File: src/rtl/alu_pkg.sv
// Shared types and constants for the ALU issue path.
// Holds the sequencer state encoding, opcode constants and the operand register layout.
package alu_pkg;

  localparam int ALU_W = 8;
  localparam int OUT_W = 16;

  localparam logic [2:0] OP_AND = 3'b000;
  localparam logic [2:0] OP_OR  = 3'b001;
  localparam logic [2:0] OP_XOR = 3'b010;

  typedef enum logic [1:0] {
    IDLE,
    LAUNCH,
    WAIT_END,
    HOLD
  } state_t;

  typedef struct packed {
    logic [ALU_W-1:0] a_div;
    logic [ALU_W-1:0] x;
    logic [ALU_W-1:0] y;
    logic [2:0]       op;
  } opnd_t;

endpackage

File: src/rtl/alu_issue_ctrl_if.sv
// Request, ALU-side and result signals of the issue controller in one bundle.
// slave is the controller's view; master is the environment (requester, ALU, consumer).
interface alu_issue_ctrl_if;
  import alu_pkg::*;

  logic             req_valid;
  logic             req_ready;
  logic [ALU_W-1:0] req_x;
  logic [ALU_W-1:0] req_y;
  logic [ALU_W-1:0] req_a_div;
  logic [2:0]       req_op;

  logic [ALU_W-1:0] alu_x;
  logic [ALU_W-1:0] alu_y;
  logic [ALU_W-1:0] alu_a_div;
  logic [2:0]       alu_op;
  logic             alu_begin;
  logic             alu_end;
  logic [OUT_W-1:0] alu_out;

  logic             res_valid;
  logic             res_ready;
  logic [OUT_W-1:0] res_data;
  logic [2:0]       res_op;
  logic             res_timeout;
  logic             busy;

  modport slave (
    input  req_valid, req_x, req_y, req_a_div, req_op,
    output req_ready,
    output alu_x, alu_y, alu_a_div, alu_op, alu_begin,
    input  alu_end, alu_out,
    output res_valid, res_data, res_op, res_timeout, busy,
    input  res_ready
  );

  modport master (
    output req_valid, req_x, req_y, req_a_div, req_op,
    input  req_ready,
    input  alu_x, alu_y, alu_a_div, alu_op, alu_begin,
    output alu_end, alu_out,
    input  res_valid, res_data, res_op, res_timeout, busy,
    output res_ready
  );

endinterface

File: src/rtl/alu_watchdog.sv
// Loadable up-counter with clear; o_tc flags the LIMIT-th enabled cycle since clear.
// Saturates at all-ones so a forgotten enable cannot wrap back to zero.
module alu_watchdog #(
  parameter int LIMIT = 64,
  parameter int W     = 8
) (
  input  logic         clk,
  input  logic         reset,
  input  logic         i_clr,
  input  logic         i_en,
  input  logic         i_load,
  input  logic [W-1:0] i_load_val,
  output logic         o_tc
);

  logic [W-1:0] r_cnt;

  always_ff @(posedge clk) begin
    if (reset || i_clr) begin
      r_cnt <= '0;
    end else if (i_load) begin
      r_cnt <= i_load_val;
    end else if (i_en && (r_cnt != '1)) begin
      r_cnt <= r_cnt + 1'b1;
    end
  end

  // r_cnt counts completed enabled cycles, so the LIMIT-th one sees LIMIT-1
  assign o_tc = i_en && (r_cnt == W'(LIMIT - 1));

endmodule

File: src/rtl/alu_issue_ctrl.sv
// Sequencer in front of the multi-cycle ALU: accept, pulse BEGIN, wait END (with watchdog), hold result.
// Latency accept->res_valid = BEGIN_CYCLES + N + 1; req_ready is the only combinational output.
module alu_issue_ctrl
  import alu_pkg::*;
#(
  parameter int BEGIN_CYCLES = 1,
  parameter int TIMEOUT      = 64
) (
  input  logic           clk,
  input  logic           reset,
  alu_issue_ctrl_if.slave bus
);

  state_t           r_state;
  opnd_t            r_opnd;
  logic [2:0]       r_beg_cnt;
  logic             r_alu_begin;
  logic             r_res_valid;
  logic             r_res_timeout;
  logic [OUT_W-1:0] r_res_data;
  logic [2:0]       r_res_op;
  logic             r_busy;

  logic             w_req_ready;
  logic             w_accept;
  logic             w_launch_done;
  logic             w_wait;
  logic             w_wd_tc;

  assign w_req_ready   = (r_state == IDLE) || ((r_state == HOLD) && bus.res_ready);
  assign w_accept      = bus.req_valid && w_req_ready;
  assign w_launch_done = (r_state == LAUNCH) && (r_beg_cnt == 3'(BEGIN_CYCLES - 1));
  assign w_wait        = (r_state == WAIT_END);

  alu_watchdog #(
    .LIMIT (TIMEOUT),
    .W     (8)
  ) u_watchdog (
    .clk        (clk),
    .reset      (reset),
    .i_clr      (w_launch_done),
    .i_en       (w_wait),
    .i_load     (1'b0),
    .i_load_val (8'd0),
    .o_tc       (w_wd_tc)
  );

  always_ff @(posedge clk) begin
    if (reset) begin
      r_state       <= IDLE;
      r_opnd        <= '0;
      r_beg_cnt     <= '0;
      r_alu_begin   <= 1'b0;
      r_res_valid   <= 1'b0;
      r_res_timeout <= 1'b0;
      r_res_data    <= '0;
      r_res_op      <= '0;
      r_busy        <= 1'b0;
    end else begin
      case (r_state)
        IDLE: ;
        LAUNCH: begin
          // END is deliberately not looked at here: a level left over from the last run must not complete this one
          if (w_launch_done) begin
            r_alu_begin <= 1'b0;
            r_state     <= WAIT_END;
          end else begin
            r_beg_cnt <= r_beg_cnt + 3'd1;
          end
        end
        WAIT_END: begin
          if (bus.alu_end) begin
            r_res_data    <= bus.alu_out;
            r_res_op      <= r_opnd.op;
            r_res_timeout <= 1'b0;
            r_res_valid   <= 1'b1;
            r_state       <= HOLD;
          end else if (w_wd_tc) begin
            r_res_data    <= '0;
            r_res_op      <= r_opnd.op;
            r_res_timeout <= 1'b1;
            r_res_valid   <= 1'b1;
            r_state       <= HOLD;
          end
        end
        HOLD: begin
          if (bus.res_ready) begin
            r_res_valid <= 1'b0;
            r_state     <= IDLE;
            r_busy      <= 1'b0;
          end
        end
        default: r_state <= IDLE;
      endcase

      // Accept overrides the HOLD->IDLE fallback so back-to-back requests skip IDLE
      if (w_accept) begin
        r_opnd.x     <= bus.req_x;
        r_opnd.y     <= bus.req_y;
        r_opnd.a_div <= bus.req_a_div;
        r_opnd.op    <= bus.req_op;
        r_alu_begin  <= 1'b1;
        r_beg_cnt    <= '0;
        r_busy       <= 1'b1;
        r_state      <= LAUNCH;
      end
    end
  end

  assign bus.req_ready   = w_req_ready;
  assign bus.alu_x       = r_opnd.x;
  assign bus.alu_y       = r_opnd.y;
  assign bus.alu_a_div   = r_opnd.a_div;
  assign bus.alu_op      = r_opnd.op;
  assign bus.alu_begin   = r_alu_begin;
  assign bus.res_valid   = r_res_valid;
  assign bus.res_data    = r_res_data;
  assign bus.res_op      = r_res_op;
  assign bus.res_timeout = r_res_timeout;
  assign bus.busy        = r_busy;

endmodule

File: src/flat_wrapper.sv
// flat-port wrapper written by rule: the top's interface ports become plain ports
module alu_issue_ctrl_flat import alu_pkg::*;
#(
  parameter int BEGIN_CYCLES = 1,
  parameter int TIMEOUT      = 64
)
  (clk, reset, bus_req_valid, bus_req_x, bus_req_y, bus_req_a_div, bus_req_op, bus_req_ready, bus_alu_x, bus_alu_y, bus_alu_a_div, bus_alu_op, bus_alu_begin, bus_alu_end, bus_alu_out, bus_res_valid, bus_res_data, bus_res_op, bus_res_timeout, bus_busy, bus_res_ready);
  alu_issue_ctrl_if bus_i ();
  input  logic clk;
  input  logic reset;
  input wire logic [$bits(bus_i.req_valid)-1:0] bus_req_valid;
  input wire logic [$bits(bus_i.req_x)-1:0] bus_req_x;
  input wire logic [$bits(bus_i.req_y)-1:0] bus_req_y;
  input wire logic [$bits(bus_i.req_a_div)-1:0] bus_req_a_div;
  input wire logic [$bits(bus_i.req_op)-1:0] bus_req_op;
  output wire logic [$bits(bus_i.req_ready)-1:0] bus_req_ready;
  output wire logic [$bits(bus_i.alu_x)-1:0] bus_alu_x;
  output wire logic [$bits(bus_i.alu_y)-1:0] bus_alu_y;
  output wire logic [$bits(bus_i.alu_a_div)-1:0] bus_alu_a_div;
  output wire logic [$bits(bus_i.alu_op)-1:0] bus_alu_op;
  output wire logic [$bits(bus_i.alu_begin)-1:0] bus_alu_begin;
  input wire logic [$bits(bus_i.alu_end)-1:0] bus_alu_end;
  input wire logic [$bits(bus_i.alu_out)-1:0] bus_alu_out;
  output wire logic [$bits(bus_i.res_valid)-1:0] bus_res_valid;
  output wire logic [$bits(bus_i.res_data)-1:0] bus_res_data;
  output wire logic [$bits(bus_i.res_op)-1:0] bus_res_op;
  output wire logic [$bits(bus_i.res_timeout)-1:0] bus_res_timeout;
  output wire logic [$bits(bus_i.busy)-1:0] bus_busy;
  input wire logic [$bits(bus_i.res_ready)-1:0] bus_res_ready;
  assign bus_i.req_valid = bus_req_valid;
  assign bus_i.req_x = bus_req_x;
  assign bus_i.req_y = bus_req_y;
  assign bus_i.req_a_div = bus_req_a_div;
  assign bus_i.req_op = bus_req_op;
  assign bus_req_ready = bus_i.req_ready;
  assign bus_alu_x = bus_i.alu_x;
  assign bus_alu_y = bus_i.alu_y;
  assign bus_alu_a_div = bus_i.alu_a_div;
  assign bus_alu_op = bus_i.alu_op;
  assign bus_alu_begin = bus_i.alu_begin;
  assign bus_i.alu_end = bus_alu_end;
  assign bus_i.alu_out = bus_alu_out;
  assign bus_res_valid = bus_i.res_valid;
  assign bus_res_data = bus_i.res_data;
  assign bus_res_op = bus_i.res_op;
  assign bus_res_timeout = bus_i.res_timeout;
  assign bus_busy = bus_i.busy;
  assign bus_i.res_ready = bus_res_ready;
  alu_issue_ctrl #(.BEGIN_CYCLES(BEGIN_CYCLES), .TIMEOUT(TIMEOUT)) u_core (.clk(clk), .reset(reset), .bus(bus_i));
endmodule
File: config.mk
export PLATFORM = ihp-sg13g2
export DESIGN_NAME = alu_issue_ctrl_flat
export DESIGN_NICKNAME = d
export VERILOG_FILES = /design/src/rtl/alu_pkg.sv /design/src/rtl/alu_issue_ctrl_if.sv /design/src/rtl/alu_watchdog.sv /design/src/rtl/alu_issue_ctrl.sv /design/src/flat_wrapper.sv
export SDC_FILE = /design/constraint.sdc
export NUM_CORES = 1
export LEC_CHECK = 0
export BUFFER_PORTS_ARGS = -buffer_cell sg13g2_buf_2
export CORE_ASPECT_RATIO = 0.8
export CORE_UTILIZATION = 56
export CTS_CLUSTER_DIAMETER = 150
export DETAILED_ROUTE_END_ITERATION = 6
export GPL_ROUTABILITY_DRIVEN = 0
export PLACE_DENSITY_LB_ADDON = 0.2
export SETUP_SLACK_MARGIN = 0.5
export SLEW_MARGIN = 20
export SYNTH_ARGS = -nofsm -noshare
export SYNTH_HDL_FRONTEND = slang
export SYNTH_SLANG_ARGS = --single-unit
export TNS_END_PERCENT = 100
File: constraint.sdc
create_clock -name clk -period 2.4 [get_ports clk]
set_input_delay 0.36 -clock clk [delete_from_list [all_inputs] [get_ports clk]]
set_output_delay 0.36 -clock clk [all_outputs]
set_load 0.05 [all_outputs]
==> results.cfg, run 1 <==
[outcome]
status = finished, violations left
failed_checks = fanout limit

[placed_design]
cell_area_after_placement_sq_um = 6830
place_ws_ns = 0.875
port_buffers = 98
hpwl_mm = 9.43

[synth]
synth_comb_area_leader = simple AND/OR/NAND/NOR gates
syn_area_per_cell_sq_um = 16.6
synth.lib_cells_used.distinct = 31
synth-xor-area-share_pct = 0.525
synth.area.mux_share_pct = 0.328
post_synthesis_share_of_cell_area_spent_on_and_or_nand_and_nor_gates_pct = 28.0
postSynth.topFlopCell = dfrbpq_1
syn_inst = 333
mapped_area_sq_um = 5530
synth_compound_area_share_pct = 10.6
synthesis.yosys.warnings = 1
synth-seq-cells = 63
sequential_area_share_after_synthesis_pct = 55.8

[pwr]
seqPwrFrac_pct = 57.0
max-vdd-ir-drop_uv = 6700
power_density_nw_per_um2 = 376
total_leakage_power_nw = 187
intPower_mw = 2.13
sw_frac_of_total_pct = 21.5
p_switching_mw = 0.585
pwr-share-comb_pct = 14.2
pwr-share-clk_pct = 28.8
post-layout-total-power_mw = 2.72

[sta]
worst_slack_ns = 0.864
max_slew_margin_pct = 82.6
fin_setup_tns_ns = 0
max_freq_mhz = 651
setup-violations-final = 0
min_period_over_period_pct = 64.0
period_needed_ns = 1.54
hold_violations = 0
drv_fanout = 1
final_max_slew_viol_count = 0
fin_worst_skew_ns = 0.00444
grt_setup_unrepaired = no
tightest_slew_ns = 0.435

[clocking]
cts-hold-fix-buffers = 0
tritoncts = done
post-cts-setup-buffers = 0
tritoncts_buffers = 17
clkLatencyLatePin_ns = 0.33
htree_levels = 4
cts-resized-gates = 0
cts.sink_count = 63
clkTransAtPathRegs_ns = 0.03
clockBufferDepth = 2
master_cell_of_the_clock_root_buffer = buf_4

[finish]
antenna-diode-count = 0
layout.cell_area.non_filler_sq_um = 7230
filler_cell_count = 446
synthToLayoutAreaGrowth_pct = 30.8
fin_nets = 564
mostFrequentLayoutCell = buf_2
drive_above_1_share_pct = 24.9
leading_cell_types_in_the_layout_fill_and_taps_excluded = buf_2, nand2_1, dfrbpq_1, tiehi, nor2_1

[detailed_routing]
totalWireLength_mm = 11.8
drt_iter0_drc = 180
metal4_length_microns = 407
drc = 0
vias_per_cell = 5.38
drt-metal2-wl_mm = 6.78
route.antenna.remaining_nets = 0
via_count = 2769
wl_per_cell_microns = 23.0
detailroute.wirelength.metal3_mm = 4.65
detail_route.first_pass.iterations = 4

[worst_hold_path]
hold_path_end = u_core.bus.alu_y[4]
hold_path_class = in2reg
timing.hold.worst.start = bus_req_y[4]
worstHoldPathCells = 3

[global_routing]
grt_remaining_overflow = 0
groute.usage.overall_pct = 9.24
grt_pass1_vias = 2947
global_route_wire_length_before_repair_mm = 19.0
number_of_antenna_violations_at_the_first_check_in_global_routing = 0
grt_start_max_net_pins = 17

[floorplanning]
die_height_microns = 124
nWellTaps = 0
ios = 99
floorplan_die_area_sq_um = 18100
chip_width_microns = 146
rows = 23
start_util_pct = 57.6
coreArea_sq_um = 9600

[critical_path]
worst_r2r_startpoint = u_core.u_watchdog.r_cnt[5]
crit_path_max_fanout = 8
reg2reg_slack_ns = 0.93
setup_crit_start_kind = flip-flop
worstPathArrival_ns = 1.18
setup.worst_path.end_class = output port
timing.critical_path.required_ns = 2.04
ff2ff_path_depth = 5
r2r-end = u_core.bus.res_data[14]
worstSetupPathType = reg2out

[run]
max-cap-violations = 0
-- synthesized netlist by cell type (all sizes together) (5+ instances only) --
master,instances,area (sq um)
nand2,67,486
o21ai,7,63.5
nor2b,5,45.4
a21o,5,63.5
inv,6,32.7
nor3,26,236
buf,22,225
nor2,39,287
nor4,15,174
dfrbpq,63,3090
a21oi,40,417
nand3,14,127
-- power groups by stage --
stage / registers [mW] / logic (mW) / clock network (mW)
6_report: 1.55 / 0.386 / 0.783
5_1_grt: 1.55 / 0.421 / 0.845
4_1_cts: 1.55 / 0.387 / 0.799
3_5_place_dp: 1.56 / 0.385 / 0
3_3_place_gp: 1.56 / 0.373 / 0
2_1_floorplan: 1.66 / 0.157 / 0
-- flip-flops by register name, indices dropped and copies added (netlist names), 2 cells and up --
| register | flops |
|---|---|
| u_core.bus.alu_x | 8 |
| u_core.r_beg_cnt | 3 |
| u_core.bus.alu_y | 8 |
| u_core.bus.res_op | 3 |
| u_core.u_watchdog.r_cnt | 8 |
| u_core.r_state | 2 |
| u_core.bus.res_data | 16 |
| u_core.bus.alu_a_div | 8 |
| u_core.bus.alu_op | 3 |
-- through the flow --
step | std cells | hold WS [ns] | utilization [%]
2_1_floorplan | 395 | 0.275 | -
3_3_place_gp | 497 | 0.280 | 71.2
3_5_place_dp | 497 | 0.283 | 71.2
4_1_cts | 515 | 0.190 | 75.3
5_1_grt | 515 | 0.177 | 75.3
6_report | 515 | 0.203 | 75.3
-- worst max-delay path by stage --
stage / to / start
finish: bus_req_ready / u_core.r_state[0]
global route: bus_req_ready / u_core.r_state[0]
CTS: bus_req_ready / u_core.r_state[0]
detailed placement: u_core.bus.alu_y[1] / bus_res_ready
global placement: u_core.bus.alu_y[5] / bus_res_ready
floorplan: bus_req_ready / bus_res_ready
-- cells by family (layout without fill, tap and decap cells) --
logic type             after synthesis  count (layout)
AND/OR/NAND/NOR                    183             183
flip-flops                          63              63
other                                1              63
buffers and inverters               28             148
multiplexers                         1               1
AO/OA/AOI/OAI                       55              55
XOR/XNOR                             2               2
-- routing by layer --
layer	track usage [%]	vias to the layer above	part of all wire (%)
Metal4	0.102	0	3.4
Metal5	0	-	0
Metal3	13.1	84	39
Metal1	-	1489	-
Metal2	25.4	1196	57
-- worst max-delay path, stage by stage (launching register included) --
cell,delay [ns]
dfrbpq_1,0.18
buf_1,0.15
and3_1,0.20
nor2_2,0.10
inv_1,0.06
buf_2,0.16
-- final cells by class --
| class | instances | area, sq um | area share (%) |
|---|---|---|---|
| clock buffer | 17 | 392 | 5.42 |
| clock inverter | 1 | 5.44 | 0.0753 |
| inverter | 6 | 32.7 | 0.452 |
| multi-input combinational | 241 | 2180 | 30.1 |
| sequential | 63 | 3090 | 42.7 |
| tie | 63 | 457 | 6.33 |
| timing repair buffer | 124 | 1080 | 14.9 |
Power figures use the tool's default switching activity.
==> run 2: changes to the inputs <==
Settings changed: ABC_AREA set to 1, CORE_UTILIZATION 56 to 46.
Clock period 2.4 ns to 1.4 ns, I/O delays scaled along.
==> run 2 against run 1 <==
Highest routed layer unchanged. Critical path depth is 2 higher. Cell count increased by 11%. The run still ends with fanout limit unresolved. Final area is 23% higher. Power increased by 84%. Largest cell class unchanged.
==> results.cfg, run 2 <==
[placed_design]
hpwl_mm = 8.35
port_buffers = 98
cell_area_after_placement_sq_um = 6590
post-place-cells = 492

[critical_path]
ff2ff_path_depth = 7
setup_crit_start_kind = flip-flop
reg2reg_slack_ns = 0.34
worstPathArrival_ns = 1.27
worstSetupPathType = reg2reg
r2r-end = u_core.bus.res_timeout
setup.worst_path.end_class = flip-flop
crit_path_max_fanout = 2
critPathLaunch = u_core.u_watchdog.r_cnt[4]
worst_r2r_startpoint = u_core.u_watchdog.r_cnt[4]
timing.critical_path.required_ns = 1.61

[finish]
synthToLayoutAreaGrowth_pct = 70.8
fin_nets = 608
mostFrequentLayoutCell = buf_8
utilization_pct = 82.8
layout.cell_area.non_filler_sq_um = 8870
largest_register_ff_count = 16
antenna-diode-count = 0
leading_cell_types_in_the_layout_fill_and_taps_excluded = buf_8, buf_2, tiehi
final_cell_count_no_fill = 571
drive_above_1_share_pct = 47.5

[outcome]
failed_checks = fanout limit
status = finished, violations left

[global_routing]
number_of_antenna_violations_at_the_first_check_in_global_routing = 0
grt_remaining_overflow = 0
grt_start_max_net_pins = 17
groute.usage.overall_pct = 7.98
grt_pass1_vias = 2851
global_route_wire_length_before_repair_mm = 17.9

[synth]
mapped_area_sq_um = 5190
postSynth.topFlopCell = dfrbpq_1
syn_area_per_cell_sq_um = 16.1
synth-seq-cells = 63
synth_top_cell_area_share_pct = 59.4
post_synth_most_frequent_cells = dfrbpq_1, nand2_1, inv_1
synthesis.yosys.warnings = 1
synth.lib_cells_used.distinct = 20
synth_largest_area_cell = dfrbpq_1
syn_inst = 322
sequential_area_share_after_synthesis_pct = 59.4
post_synth_main_area_contributors = dfrbpq_1, nand2_1, nand3_1

[floorplanning]
die_height_microns = 130
floorplan_die_area_sq_um = 20000
ios = 99
chip_width_microns = 154
rows = 24
start_util_pct = 48.5
nWellTaps = 0
coreArea_sq_um = 10700

[detailed_routing]
route.antenna.remaining_nets = 0
drt-metal2-wl_mm = 7.49
totalWireLength_mm = 13.0
detail_route.first_pass.iterations = 4
drc = 0
metal4_length_microns = 275
vias_per_cell = 4.97
detailroute.wirelength.metal3_mm = 5.26
via_count = 2836
drt_iter0_drc = 226
wl_per_cell_microns = 22.8

[clocking]
tritoncts = done
master_cell_of_the_clock_root_buffer = buf_4
clkTransAtPathRegs_ns = 0.03
clockBufferDepth = 2
cts.sink_count = 63
clkLatencyLatePin_ns = 0.33
tritoncts_buffers = 17
htree_levels = 4

[sta]
grt_setup_unrepaired = yes
final_max_slew_viol_count = 0
max_slew_margin_pct = 91.4
max_freq_mhz = 941
tightest_slew_ns = 0.215
drv_fanout = 1
fin_worst_skew_ns = 0.00480
fin_setup_tns_ns = 0
period_needed_ns = 1.06
hold_violations = 0
setup-violations-final = 0
min_period_over_period_pct = 75.9

[run]
max-cap-violations = 0

[worst_hold_path]
worstHoldPathCells = 3
timing.hold.worst.start = bus_req_y[4]
hold_path_class = in2reg
hold_path_end = u_core.bus.alu_y[4]

[pwr]
post-layout-total-power_mw = 5.01
total_leakage_power_nw = 216
max-vdd-ir-drop_uv = 10600
power_density_nw_per_um2 = 564
-- run 2: changes by cell type in the layout (fill, tap and decap cells not counted), sizes merged, moves of 19 or more --
cell / before / now
nor3: 26 / 3
o21ai: 7 / 27
nand3: 14 / 33
buf: 141 / 199
inv: 7 / 48
nor2: 39 / 15
-- run 2: layer usage --
layer / track usage (%) / part of all wire [%] / vias to the layer above
Metal5: 0 / 0 / -
Metal1: - / - / 1506
Metal3: 12.5 / 40 / 62
Metal4: 0.0676 / 2.1 / 0
Metal2: 20.3 / 57 / 1268
-- run 2: timing repair --
action | CTS | global route
endpoints found under the setup margin | 69 | 113
hold buffers | 0 | 0
gates resized for setup | 98 | 152
pin swaps | 17 | 24
setup buffers | 37 | 12
-- run 2: area by class of cell --
cell class	instances	area [sq um]
clock buffers	29	479
clock inverters	1	5.44
fillers	364	1840
inverters	47	278
multi-input cells	198	2000
flip-flops and latches	63	3130
tie cells	63	457
repair buffers	170	2520
-- run 2: logic make-up (layout without fill, tap and decap cells) --
kind of cell              after synthesis  count (layout)  synth area share, %
AOI/OAI and AO/OA                      59              59                 10.4
buffers and inverters                  60             247                 7.44
other                                   1              63                0.140
DFF                                    63              63                 59.4
xor gates and xnor gates                3               3                0.838
and+or+nand+nor                       136             136                 21.8
-- run 2: worst max-delay path: stages, from the launching register on --
cell and delay (ns):
dfrbpq_2 0.19, nand3_1 0.12, buf_1 0.10, buf_2 0.08
nor3_2 0.11, buf_1 0.11, nand3_1 0.14, a21oi_2 0.08
-- run 2: worst max-delay path by stage --
stage	to	slack, ns	cells past startpoint
after global routing	u_core.bus.res_timeout	0.26	7
after detailed placement	u_core.bus.alu_y[5]	0.20	8
after floorplan	u_core.bus.alu_a_div[0]	0.31	7
final	u_core.bus.res_timeout	0.34	7
after global placement	u_core.bus.alu_y[5]	0.23	8
after CTS	bus_req_ready	0.36	3
-- run 2: through the flow --
| step | hold slack (ns) | setup slack (ns) |
|---|---|---|
| detailed placement | 0.288 | 0.199 |
| global placement | 0.286 | 0.225 |
| finish | 0.0359 | 0.337 |
| floorplan | 0.293 | 0.311 |
| global route | 0.00329 | 0.264 |
| CTS | 0.0224 | 0.365 |
-- run 2: where the power goes --
group | internal (mW) | switching [mW] | total [mW]
Combinational | 0.391 | 0.440 | 0.832
Clock | 0.958 | 0.554 | 1.51
Sequential | 2.60 | 0.0655 | 2.66
